`config.mk`:
```
export PLATFORM = asap7
export DESIGN_NAME = dht_reader_flat
export DESIGN_NICKNAME = d
export VERILOG_FILES = /design/src/rtl/dht_reader_if.sv /design/src/rtl/dht_reader.sv /design/src/flat_wrapper.sv
export SDC_FILE = /design/constraint.sdc
export NUM_CORES = 1
export LEC_CHECK = 0
export BUFFER_PORTS_ARGS = -buffer_cell BUFx2_ASAP7_75t_R
export CAP_MARGIN = 20
export CORE_MARGIN = 2
export CORE_UTILIZATION = 50
export CORNER = BC
export CTS_BUF_LIST = BUFx16f_ASAP7_75t_R
export CTS_CLUSTER_DIAMETER = 50
export CTS_CLUSTER_SIZE = 10
export DETAILED_ROUTE_END_ITERATION = 7
export PLACE_DENSITY = 0.71
export SLEW_MARGIN = 20
export SYNTH_ARGS = -nofsm -noshare
export SYNTH_HDL_FRONTEND = slang
export SYNTH_SLANG_ARGS = --single-unit
export TNS_END_PERCENT = 1
```
`constraint.sdc`:
```
# times in ps, capacitances in fF
create_clock -name clk -period 695 [get_ports clk]
set_clock_uncertainty 10 [all_clocks]
set_input_delay 104.25 -clock clk [delete_from_list [all_inputs] [get_ports clk]]
set_output_delay 104.25 -clock clk [all_outputs]
set_load 3 [all_outputs]
```
`src/rtl/dht_reader_if.sv`:
```
// Host-side handshake bundle for the single-wire humidity/temperature reader.
// master = sensor-display logic, slave = dht_reader.
interface dht_reader_if;
  logic        start;
  logic        busy;
  logic        valid;
  logic [39:0] data;
  logic        error;
  logic [1:0]  err_code;

  modport master (
    output start,
    input  busy,
    input  valid,
    input  data,
    input  error,
    input  err_code
  );

  modport slave (
    input  start,
    output busy,
    output valid,
    output data,
    output error,
    output err_code
  );
endinterface

```
`src/rtl/dht_reader.sv`:
```
// Single-wire sensor controller: host start pulse, 40-bit pulse-width frame decode,
// checksum verification, timeout and checksum error reporting.
module dht_reader #(
  parameter int CLK_FREQ_HZ   = 50_000_000,
  parameter int START_LOW_US  = 18000,
  parameter int TIMEOUT_US    = 200,
  parameter int BIT_THRESH_US = 50
) (
  input  logic         clk,
  input  logic         rst,
  input  logic         dht_in,
  output logic         dht_oe,
  dht_reader_if.slave  host
);

  localparam int              TICK_DIV    = CLK_FREQ_HZ / 1_000_000;
  localparam int              PRE_W       = (TICK_DIV > 1) ? $clog2(TICK_DIV) : 1;
  localparam logic [PRE_W-1:0] PRE_LAST   = PRE_W'(TICK_DIV - 1);
  localparam logic [15:0]     START_CNT   = 16'(START_LOW_US);
  localparam logic [15:0]     TIMEOUT_CNT = 16'(TIMEOUT_US);
  localparam logic [15:0]     THRESH_CNT  = 16'(BIT_THRESH_US);
  localparam logic [5:0]      LAST_BIT    = 6'd39;

  localparam logic [1:0] ERR_NO_RESP  = 2'b01;
  localparam logic [1:0] ERR_BIT_TO   = 2'b10;
  localparam logic [1:0] ERR_CHECKSUM = 2'b11;

  typedef enum logic [2:0] {
    S_IDLE,
    S_START_LOW,
    S_WAIT_RESP,
    S_RESP_LOW,
    S_RESP_HIGH,
    S_BIT_LOW,
    S_BIT_HIGH,
    S_CHECK
  } state_t;

  state_t            state_q, state_d;
  logic              sync1_q, sync1_d;
  logic              sync2_q, sync2_d;
  logic              level_q, level_d;
  logic              rise_q, rise_d;
  logic              fall_q, fall_d;
  logic [PRE_W-1:0]  pre_q, pre_d;
  logic [15:0]       us_q, us_d;
  logic [5:0]        bit_cnt_q, bit_cnt_d;
  logic [39:0]       shift_q, shift_d;
  logic [39:0]       data_q, data_d;
  logic              dht_oe_q, dht_oe_d;
  logic              busy_q, busy_d;
  logic              valid_q, valid_d;
  logic              error_q, error_d;
  logic [1:0]        err_code_q, err_code_d;

  logic              bit_val;
  logic              timed_out;
  logic [39:0]       shift_in;
  logic [7:0]        frame_byte [5];
  logic [7:0]        sum_byte;
  logic              sum_ok;

  // The high time is measured between two synchronised edges, so the
  // synchroniser delay appears on both ends and cancels out.
  assign bit_val   = (us_q > THRESH_CNT);
  assign timed_out = (us_q > TIMEOUT_CNT);
  assign shift_in  = {shift_q[38:0], bit_val};

  genvar gi;
  generate
    for (gi = 0; gi < 5; gi++) begin : g_frame_bytes
      assign frame_byte[gi] = shift_in[gi*8 +: 8];
    end
  endgenerate

  assign sum_byte = frame_byte[4] + frame_byte[3] + frame_byte[2] + frame_byte[1];
  assign sum_ok   = (sum_byte == frame_byte[0]);

  always_comb begin
    sync1_d    = dht_in;
    sync2_d    = sync1_q;
    level_d    = sync2_q;
    rise_d     = sync2_q & ~level_q;
    fall_d     = ~sync2_q & level_q;
    state_d    = state_q;
    bit_cnt_d  = bit_cnt_q;
    shift_d    = shift_q;
    data_d     = data_q;
    err_code_d = err_code_q;
    valid_d    = 1'b0;
    error_d    = 1'b0;

    case (state_q)
      S_IDLE: begin
        if (host.start) begin
          state_d   = S_START_LOW;
          bit_cnt_d = '0;
          shift_d   = '0;
        end
      end
      S_START_LOW: begin
        if (us_q >= START_CNT) state_d = S_WAIT_RESP;
      end
      S_WAIT_RESP: begin
        if (fall_q) begin
          state_d = S_RESP_LOW;
        end else if (timed_out) begin
          state_d    = S_IDLE;
          error_d    = 1'b1;
          err_code_d = ERR_NO_RESP;
        end
      end
      S_RESP_LOW: begin
        if (rise_q) begin
          state_d = S_RESP_HIGH;
        end else if (timed_out) begin
          state_d    = S_IDLE;
          error_d    = 1'b1;
          err_code_d = ERR_NO_RESP;
        end
      end
      S_RESP_HIGH: begin
        if (fall_q) begin
          state_d = S_BIT_LOW;
        end else if (timed_out) begin
          state_d    = S_IDLE;
          error_d    = 1'b1;
          err_code_d = ERR_NO_RESP;
        end
      end
      S_BIT_LOW: begin
        if (rise_q) begin
          state_d = S_BIT_HIGH;
        end else if (timed_out) begin
          state_d    = S_IDLE;
          error_d    = 1'b1;
          err_code_d = ERR_BIT_TO;
        end
      end
      S_BIT_HIGH: begin
        if (fall_q) begin
          shift_d   = shift_in;
          bit_cnt_d = bit_cnt_q + 6'd1;
          if (bit_cnt_q == LAST_BIT) begin
            // Outputs are registered, so the verdict is computed here and
            // becomes visible during the CHECK cycle.
            state_d = S_CHECK;
            data_d  = shift_in;
            if (sum_ok) begin
              valid_d = 1'b1;
            end else begin
              error_d    = 1'b1;
              err_code_d = ERR_CHECKSUM;
            end
          end else begin
            state_d = S_BIT_LOW;
          end
        end else if (timed_out) begin
          state_d    = S_IDLE;
          error_d    = 1'b1;
          err_code_d = ERR_BIT_TO;
        end
      end
      S_CHECK: begin
        state_d = S_IDLE;
      end
      default: begin
        state_d = S_IDLE;
      end
    endcase

    // Time base restarts on every state change.
    if (state_d != state_q) begin
      pre_d = '0;
      us_d  = '0;
    end else if (pre_q == PRE_LAST) begin
      pre_d = '0;
      us_d  = (us_q == 16'hFFFF) ? us_q : us_q + 16'd1;
    end else begin
      pre_d = pre_q + PRE_W'(1);
      us_d  = us_q;
    end

    dht_oe_d = (state_d == S_START_LOW);
    busy_d   = (state_d != S_IDLE);
  end

  always_ff @(posedge clk) begin
    if (rst) begin
      state_q    <= S_IDLE;
      sync1_q    <= 1'b1;
      sync2_q    <= 1'b1;
      level_q    <= 1'b1;
      rise_q     <= 1'b0;
      fall_q     <= 1'b0;
      pre_q      <= '0;
      us_q       <= '0;
      bit_cnt_q  <= '0;
      shift_q    <= '0;
      data_q     <= '0;
      dht_oe_q   <= 1'b0;
      busy_q     <= 1'b0;
      valid_q    <= 1'b0;
      error_q    <= 1'b0;
      err_code_q <= 2'b00;
    end else begin
      state_q    <= state_d;
      sync1_q    <= sync1_d;
      sync2_q    <= sync2_d;
      level_q    <= level_d;
      rise_q     <= rise_d;
      fall_q     <= fall_d;
      pre_q      <= pre_d;
      us_q       <= us_d;
      bit_cnt_q  <= bit_cnt_d;
      shift_q    <= shift_d;
      data_q     <= data_d;
      dht_oe_q   <= dht_oe_d;
      busy_q     <= busy_d;
      valid_q    <= valid_d;
      error_q    <= error_d;
      err_code_q <= err_code_d;
    end
  end

  assign dht_oe        = dht_oe_q;
  assign host.busy     = busy_q;
  assign host.valid    = valid_q;
  assign host.data     = data_q;
  assign host.error    = error_q;
  assign host.err_code = err_code_q;

endmodule

```
`src/flat_wrapper.sv`:
```
// flat-port wrapper written by rule: the top's interface ports become plain ports
module dht_reader_flat 
#(
  parameter int CLK_FREQ_HZ   = 50_000_000,
  parameter int START_LOW_US  = 18000,
  parameter int TIMEOUT_US    = 200,
  parameter int BIT_THRESH_US = 50
)
  (clk, rst, dht_in, dht_oe, host_start, host_busy, host_valid, host_data, host_error, host_err_code);
  dht_reader_if host_i ();
  input  logic clk;
  input  logic rst;
  input  logic dht_in;
  output logic dht_oe;
  input wire logic [$bits(host_i.start)-1:0] host_start;
  output wire logic [$bits(host_i.busy)-1:0] host_busy;
  output wire logic [$bits(host_i.valid)-1:0] host_valid;
  output wire logic [$bits(host_i.data)-1:0] host_data;
  output wire logic [$bits(host_i.error)-1:0] host_error;
  output wire logic [$bits(host_i.err_code)-1:0] host_err_code;
  assign host_i.start = host_start;
  assign host_busy = host_i.busy;
  assign host_valid = host_i.valid;
  assign host_data = host_i.data;
  assign host_error = host_i.error;
  assign host_err_code = host_i.err_code;
  dht_reader #(.CLK_FREQ_HZ(CLK_FREQ_HZ), .START_LOW_US(START_LOW_US), .TIMEOUT_US(TIMEOUT_US), .BIT_THRESH_US(BIT_THRESH_US)) u_core (.clk(clk), .rst(rst), .dht_in(dht_in), .dht_oe(dht_oe), .host(host_i));
endmodule
```
==> results.ini, run 1 <==
[clock_network]
cts_tree = built
clkTransAtPathRegs_ps = 8
post_cts_resized = 0
root_buffer = BUFx16f
cts.sinks = 121
clock_latency_ps = 48
ctsHoldBuffers = 0
clockBufferDepth = 2
cts_setup_buffers = 0
htree_levels = 4
cts_buffers = 17

[timing]
fin_setup_tns_ps = 0
max-slew-margin-rel = 0.250
setup_viol_count_final = 0
rsz0062_at_grt = false
max_freq_mhz = 2300
fin_crit_sh = 0.627
hold_violations = 0
drv_slew = 0
min_period_ps = 436
worstMarginPinSlew_ps = 240

[placement]
placed_cell_area_sq_um = 90.7
port_buffers = 49
dp_hpwl_microns = 1100
place_congestion = 0.528

[synth]
synth_commonest_cells = DFFHQNx1 (121), INVx1 (116), AND2x2 (56)
synth_top_area_share = 0.405
syn_inst = 667
yosys-top-cells-area = DFFHQNx1 (40%), OAI22x1 (7.2%), OA211x2 (6.0%), INVx1 (5.8%), AND2x2 (5.6%)
async_reset_ff_frac = 0
ys_warn_count = 1
ys_ff_latch = 121
synth.distinct_cells = 35
yosysTopAreaCell = DFFHQNx1
synthesis.area_sq_um = 87.2
synth_fp_nets = 685
synth_most_common_cell = DFFHQNx1
ys.flop_type = DFFHQNx1
syn_avg_cell_area_sq_um = 0.131
synth_seq_area_share = 0.405

[floorplan]
dieArea_sq_um = 296
core_area_sq_um = 170
chipHeight_microns = 17.2
initial_core_util = 0.513
rows = 48
io_pins = 50
die_w_microns = 17.2

[critical_path]
cp-start-kind = register
critPathArrivalTime_ps = 463
cp.required_ps = 722
path_max_fanout = 4
critPathKind = reg2reg
endpoint_kind = register

[finish]
fill_cells = 872
nets = 716
utilization = 0.574
drive_above_1_share = 0.339
areaGrowthSynthToFinish_pct = 11.9
post-route-cell-area_sq_um = 97.6
diodes = 0

[power]
cellLeakagePower_nw = 66.7
ir_drop_mv = 2.25
cellPowerDensity_nw_per_um2 = 6690

[route]
route.m4.wl_microns = 119
drtIter0Drc = 185
ant_nets = 0
via_per_inst = 7.02
drt-total-wl_microns = 1560
wl_m2_microns = 635
drc = 0
route.m3.wl_microns = 770
wire_per_inst_microns = 1.94
num_vias = 5665
first_pass_iters = 4

[run_status]
run_status = finished clean

[hold_path]
hold_path_class = reg2reg

[grt]
grt_pass1_wl_microns = 2620
grt.overflow.total = 0
grt_use_total = 0.0659
grt_pass1_vias = 5419
grt_max_degree = 90

[flow_run]
cap_violations = 0

==> final cells by class <==
class,instances,area [sq um],area share
Multi-Input combinational cell,389,43.8,0.449
Sequential cell,121,35.3,0.362
Clock buffer,18,5.77,0.0592
Inverter,117,5.13,0.0526
Timing Repair Buffer,52,4.01,0.0411
Tap cell,96,2.80,0.0287
Clock inverter,14,0.802,0.00822
==> worst max-delay path, stage by stage (launching register included) <==
cell and delay [ps]:
DFFHQNx1 44, INVx1 18, FAx1 52, FAx1 68, NAND2x1 27, FAx1 21
INVx1 14, MAJx2 21, MAJx2 18, XNOR2x2 24, OR5x1 25, OR4x1 36
AO22x2 24, AO32x1 23
==> worst paths after layout <==
check / startpoint / to / slack [ps] / cells past startpoint
hold / removal: u_core.sync1_q / u_core.level_d / 21 / 1
hold reg to reg: u_core.sync1_q / u_core.level_d / 21 / 1
setup / recovery: u_core.shift_q[8] / u_core.host.err_code[0] / 259 / 13
setup reg to reg: u_core.shift_q[8] / u_core.host.err_code[0] / 259 / 13
==> through the flow <==
step	cells	power [mW]	hold slack [ps]	setup WS [ps]
floorplan	667	0.290	20.4	287
global placement	773	0.290	20.8	269
detailed placement	773	0.291	20.9	261
CTS	805	0.655	21.1	262
global route	807	0.665	21.9	245
finish	807	0.653	21.0	259
==> layer usage <==
metal  global-route usage  part of all wire  up-vias
M1                      -                 -     2259
M2                  0.148              0.41     3121
M3                  0.131              0.49      245
M4                 0.0234             0.076       40
M5                 0.0170             0.025        0
M6                      0                 0        0
M7                      0                 0        -
==> power by group <==
group	internal, mW	switching [mW]	leakage (nW)	total, mW
Sequential	0.266	0.00196	19.9	0.268
Clock	0.242	0.127	6.31	0.368
Combinational	0.00461	0.0113	40.5	0.0159
==> placed cells by master, fill, tap and decap left out, drive strengths merged, types with 11 or more instances in the layout <==
cell | synthesis | layout
AND2 | 56 | 56
OA211 | 45 | 45
INV | 117 | 131
NAND2 | 22 | 22
BUF | 40 | 70
DFFHQN | 121 | 121
AND3 | 23 | 23
OR3 | 22 | 22
XNOR2 | 22 | 22
OR2 | 12 | 12
OAI21 | 11 | 11
NOR2 | 13 | 13
OAI22 | 43 | 43
AO21 | 49 | 49
FA | 14 | 14
==> kinds of logic after synthesis <==
| family | after synthesis | share of synthesized area |
|---|---|---|
| buffers and inverters | 157 | 0.0938 |
| adders and majority gates | 19 | 0.0403 |
| AOI/OAI and AO/OA | 172 | 0.230 |
| and+or+nand+nor | 167 | 0.174 |
| DFF | 121 | 0.405 |
| xor gates and xnor gates | 31 | 0.0572 |
==> state kept, by name (all words and copies together) (netlist names), 2 cells and up <==
| register | count |
|---|---|
| u_core.host.data | 40 |
| u_core.shift_q | 39 |
| u_core.us_q | 16 |
| u_core.bit_cnt_q | 6 |
| u_core.pre_q | 6 |
| u_core.state_q | 3 |
| u_core.host.err_code | 2 |
(Power assumes the default switching activity.)
==> run 2, diff against run 1 <==
Clock period 695 ps to 420 ps, I/O delays scaled along.
==> results.ini, run 2 (synthesized netlist as in run 1, its figures left out) <==
[critical_path]
endpoint_kind = register
path_max_fanout = 4
critPathSlowestCell = FAx1
critPathKind = reg2reg
cp-start-kind = register
slowest_delay_ps = 86
critPathArrivalTime_ps = 435
crit_chain = INVx1 > FAx1 > INVx1 > FAx1 > MAJx2 > MAJx2 > XNOR2x2 > OR5x1 > OR4x1 > AO22x2 > AO32x1
cp.required_ps = 449

[timing]
rsz0062_at_grt = false
hold_violations = 0
fin_setup_tns_ps = 0
setup_viol_count_final = 0
max_freq_mhz = 2460
fin_crit_sh = 0.966
max-slew-margin-rel = 0.642
min_period_ps = 406
drv_slew = 0
worstMarginPinSlew_ps = 114
setup_ws_ps = 14.3

[clock_network]
ctsHoldBuffers = 0
cts_tree = built
clock_latency_ps = 46
cts_buffers = 17
root_buffer = BUFx16f
clkTransAtPathRegs_ps = 9
cts.sinks = 121
htree_levels = 4
clockBufferDepth = 2

[finish]
nets = 724
utilization = 0.575
drive_above_1_share = 0.342
areaGrowthSynthToFinish_pct = 12.1
diodes = 0
largest_reg_flops = 40
fill_cells = 853
most-common-layout-cells = INVx1 (121), DFFHQNx1 (121), AND2x2 (56)
multi_input_area_sq_um = 43.8
regArea_sq_um = 35.3

[placement]
place_ws_ps = 0.852
dp_hpwl_microns = 1150
port_buffers = 49
place_congestion = 0.528

[route]
via_per_inst = 7.09
first_pass_iters = 4
drc = 0
drtIter0Drc = 200
ant_nets = 0
wire_per_inst_microns = 1.96
drt-total-wl_microns = 1590
num_vias = 5758

[floorplan]
core_area_sq_um = 170
chipHeight_microns = 17.2
die_w_microns = 17.2
initial_core_util = 0.513
io_pins = 50
rows = 48
dieArea_sq_um = 296

[grt]
grt_use_total = 0.0666
grt.overflow.total = 0
grt_pass1_wl_microns = 2630
grt_pass1_vias = 5369
grt_max_degree = 54

[hold_path]
hold_path_class = reg2reg

[power]
ir_drop_mv = 3.75
cellLeakagePower_nw = 67.3
cellPowerDensity_nw_per_um2 = 10700

[flow_run]
cap_violations = 0

[run_status]
run_status = finished clean

==> run 2: routing by layer <==
layer / GRT usage / routed length (microns) / vias up
M7: 0.00133 / 3 / -
M6: 0 / 0 / 2
M5: 0.0173 / 40 / 2
M4: 0.0255 / 151 / 56
M3: 0.124 / 760 / 288
M2: 0.156 / 637 / 3139
M1: - / - / 2271
==> run 2: timing repair <==
item	4_1_cts	5_1_grt
setup endpoints to repair	1	1
pin swaps	2	1
setup buffers	2	0
gates resized for setup	0	0
==> run 2: path summary, 6_finish.rpt <==
kind                      startpoint                      end  slack (ps)  cells after the start
setup / recovery  u_core.shift_q[18]  u_core.host.err_code[0]          14                     11
hold / removal        u_core.sync1_q           u_core.level_d          19                      1
setup reg to reg  u_core.shift_q[18]  u_core.host.err_code[0]          14                     11
hold reg to reg       u_core.sync1_q           u_core.level_d          19                      1
==> run 2: through the flow <==
stage	total power, mW	cell area (sq um)	cells	hold slack, ps
floorplan	0.481	87.2	667	20.4
global placement	0.481	91.5	781	20.6
detailed placement	0.482	91.5	781	21.1
CTS	1.05	97.8	812	18.1
global route	1.07	97.8	812	19.8
finish	1.05	97.8	812	19.3
==> run 2: report_power, final <==
part,internal [mW],switching [mW]
combinational,0.00816,0.0188
clock,0.376,0.201
sequential,0.441,0.00319
total,0.825,0.223
==> run 2: final cells by class <==
class | count | area share
multi-input cells | 389 | 0.448
flip-flops and latches | 121 | 0.361
clock buffers | 17 | 0.0558
inverters | 117 | 0.0525
repair buffers | 60 | 0.0476
well taps | 96 | 0.0286
clock inverters | 12 | 0.00656
==> run 2: critical path: cells and delay by family (launching register included) <==
| family | cells | cell delay (ps) |
|---|---|---|
| adders and majority gates | 4 | 185 |
| and+or+nand+nor | 2 | 60 |
| AOI/OAI and AO/OA | 2 | 45 |
| DFF | 1 | 45 |
| buffers and inverters | 2 | 32 |
| xor gates and xnor gates | 1 | 19 |
==> run 3, diff against run 2 <==
Settings changed: BUFFER_PORTS_ARGS -buffer_cell BUFx2_ASAP7_75t_R to default, DONT_BUFFER_PORTS from default to 1, PLACE_DENSITY 0.71 to 0.69.
==> results.ini, run 3 (synthesized netlist as in run 1, its figures left out) <==
[power]
finalPower_mw = 1.11
cellPowerDensity_nw_per_um2 = 11700
ir_drop_mv = 5.27
cellLeakagePower_nw = 64.9

[timing]
max-slew-margin-rel = 0.636
worstMarginPinSlew_ps = 116
fin_setup_tns_ps = 0
holdWs_ps = 6.82
rsz0062_at_grt = false
hold_violations = 0
max_freq_mhz = 2440
setup_viol_count_final = 0
fin_crit_sh = 0.975
min_period_ps = 409
drv_slew = 0

[critical_path]
critPathSlowestCell = FAx1
crit_family = adder cells
cp.buffers_inverters = 2
critPathKind = reg2reg
reg2reg_from = u_core.shift_q[8]
cp_common_cell = FAx1
crit_chain = INVx1 > FAx1 > FAx1 > NAND2x1 > FAx1 > INVx1 > MAJx2 > MAJx2 > XNOR2x2 > OR5x1 > OR4x1 > AO22x2 > AO32x1
worstSetupStartpoint = u_core.shift_q[8]
cp-start-kind = register
cp.required_ps = 447
critPathArrivalTime_ps = 437
endpoint_kind = register
path_max_fanout = 4
slowest_delay_ps = 51

[finish]
areaGrowthSynthToFinish_pct = 9.03
most-common-layout-cells = DFFHQNx1 (121), INVx1 (116), AND2x2 (56)
final_common_cell = DFFHQNx1
diodes = 0
final_cells = 766
largest_reg_flops = 40
utilization = 0.559
nets = 675
drive_above_1_share = 0.304

[floorplan]
dieArea_sq_um = 296
initial_core_util = 0.513
core_area_sq_um = 170
chipHeight_microns = 17.2
rows = 48
die_w_microns = 17.2
io_pins = 50

[route]
ant_nets = 0
num_vias = 5491
first_pass_iters = 4
drtIter0Drc = 170
wire_per_inst_microns = 2.08
via_per_inst = 7.17
drt-total-wl_microns = 1590
drc = 0

[grt]
grt_pass1_vias = 5123
grt_max_degree = 53
grt_use_total = 0.0659
grt.overflow.total = 0
grt_pass1_wl_microns = 2560

[flow_run]
cap_violations = 0

[hold_path]
hold_path_class = in2reg
min-delay-start = rst

[clock_network]
root_buffer = BUFx16f
post_cts_resized = 0
cts_buffers = 17
htree_levels = 4
clock_latency_ps = 51
cts.sinks = 121
clkTransAtPathRegs_ps = 10
cts_tree = built
clockBufferDepth = 2

[placement]
place_congestion = 0.548
dp_hpwl_microns = 1120
placed_cells = 731
port_buffers = 0

[run_status]
run_status = finished clean

run 3: where the power goes:
part	total [mW]	switching [mW]	internal, mW
combinational	0.0245	0.0174	0.00704
sequential	0.444	0.00323	0.440
clock	0.645	0.220	0.424
total	1.11	0.241	0.872
run 3: what timing repair did:
item,CTS,global route
setup buffers,2,1
pin swaps,1,3
hold buffers,0,0
endpoints found under the setup margin,1,2
run 3: worst paths after layout:
kind,depth (start not counted),to,slack (ps)
worst max-delay path,13,u_core.host.err_code[0],11
worst min-delay path,1,u_core.bit_cnt_q[1],7
worst max register to register,13,u_core.host.err_code[0],11
worst min register to register,1,u_core.level_d,20
run 3: cell type report:
cell class | instances | area (sq um)
flip-flops and latches | 121 | 35.3
well taps | 96 | 2.80
multi-input cells | 389 | 43.8
inverters | 117 | 5.13
fillers | 831 | 75.0
repair buffers | 11 | 1.08
clock inverters | 13 | 0.889
clock buffers | 19 | 6.09
run 3: routing by layer:
layer  vias to the layer above  wire (microns)  global-route usage
M1                        2176               -                   -
M2                        3008             641               0.147
M3                         263             758               0.126
M4                          44             145              0.0288
M5                           0              45              0.0197
M6                           0               0                   0
M7                           -               0                   0
run 3: through the flow:
stage          worst slack [ps]  instance area (sq um)
2_1_floorplan              11.9                   87.2
3_3_place_gp               10.5                   87.8
3_5_place_dp              -2.55                   87.8
4_1_cts                    6.08                   95.0
5_1_grt                   0.664                   95.1
6_report                   10.7                   95.1
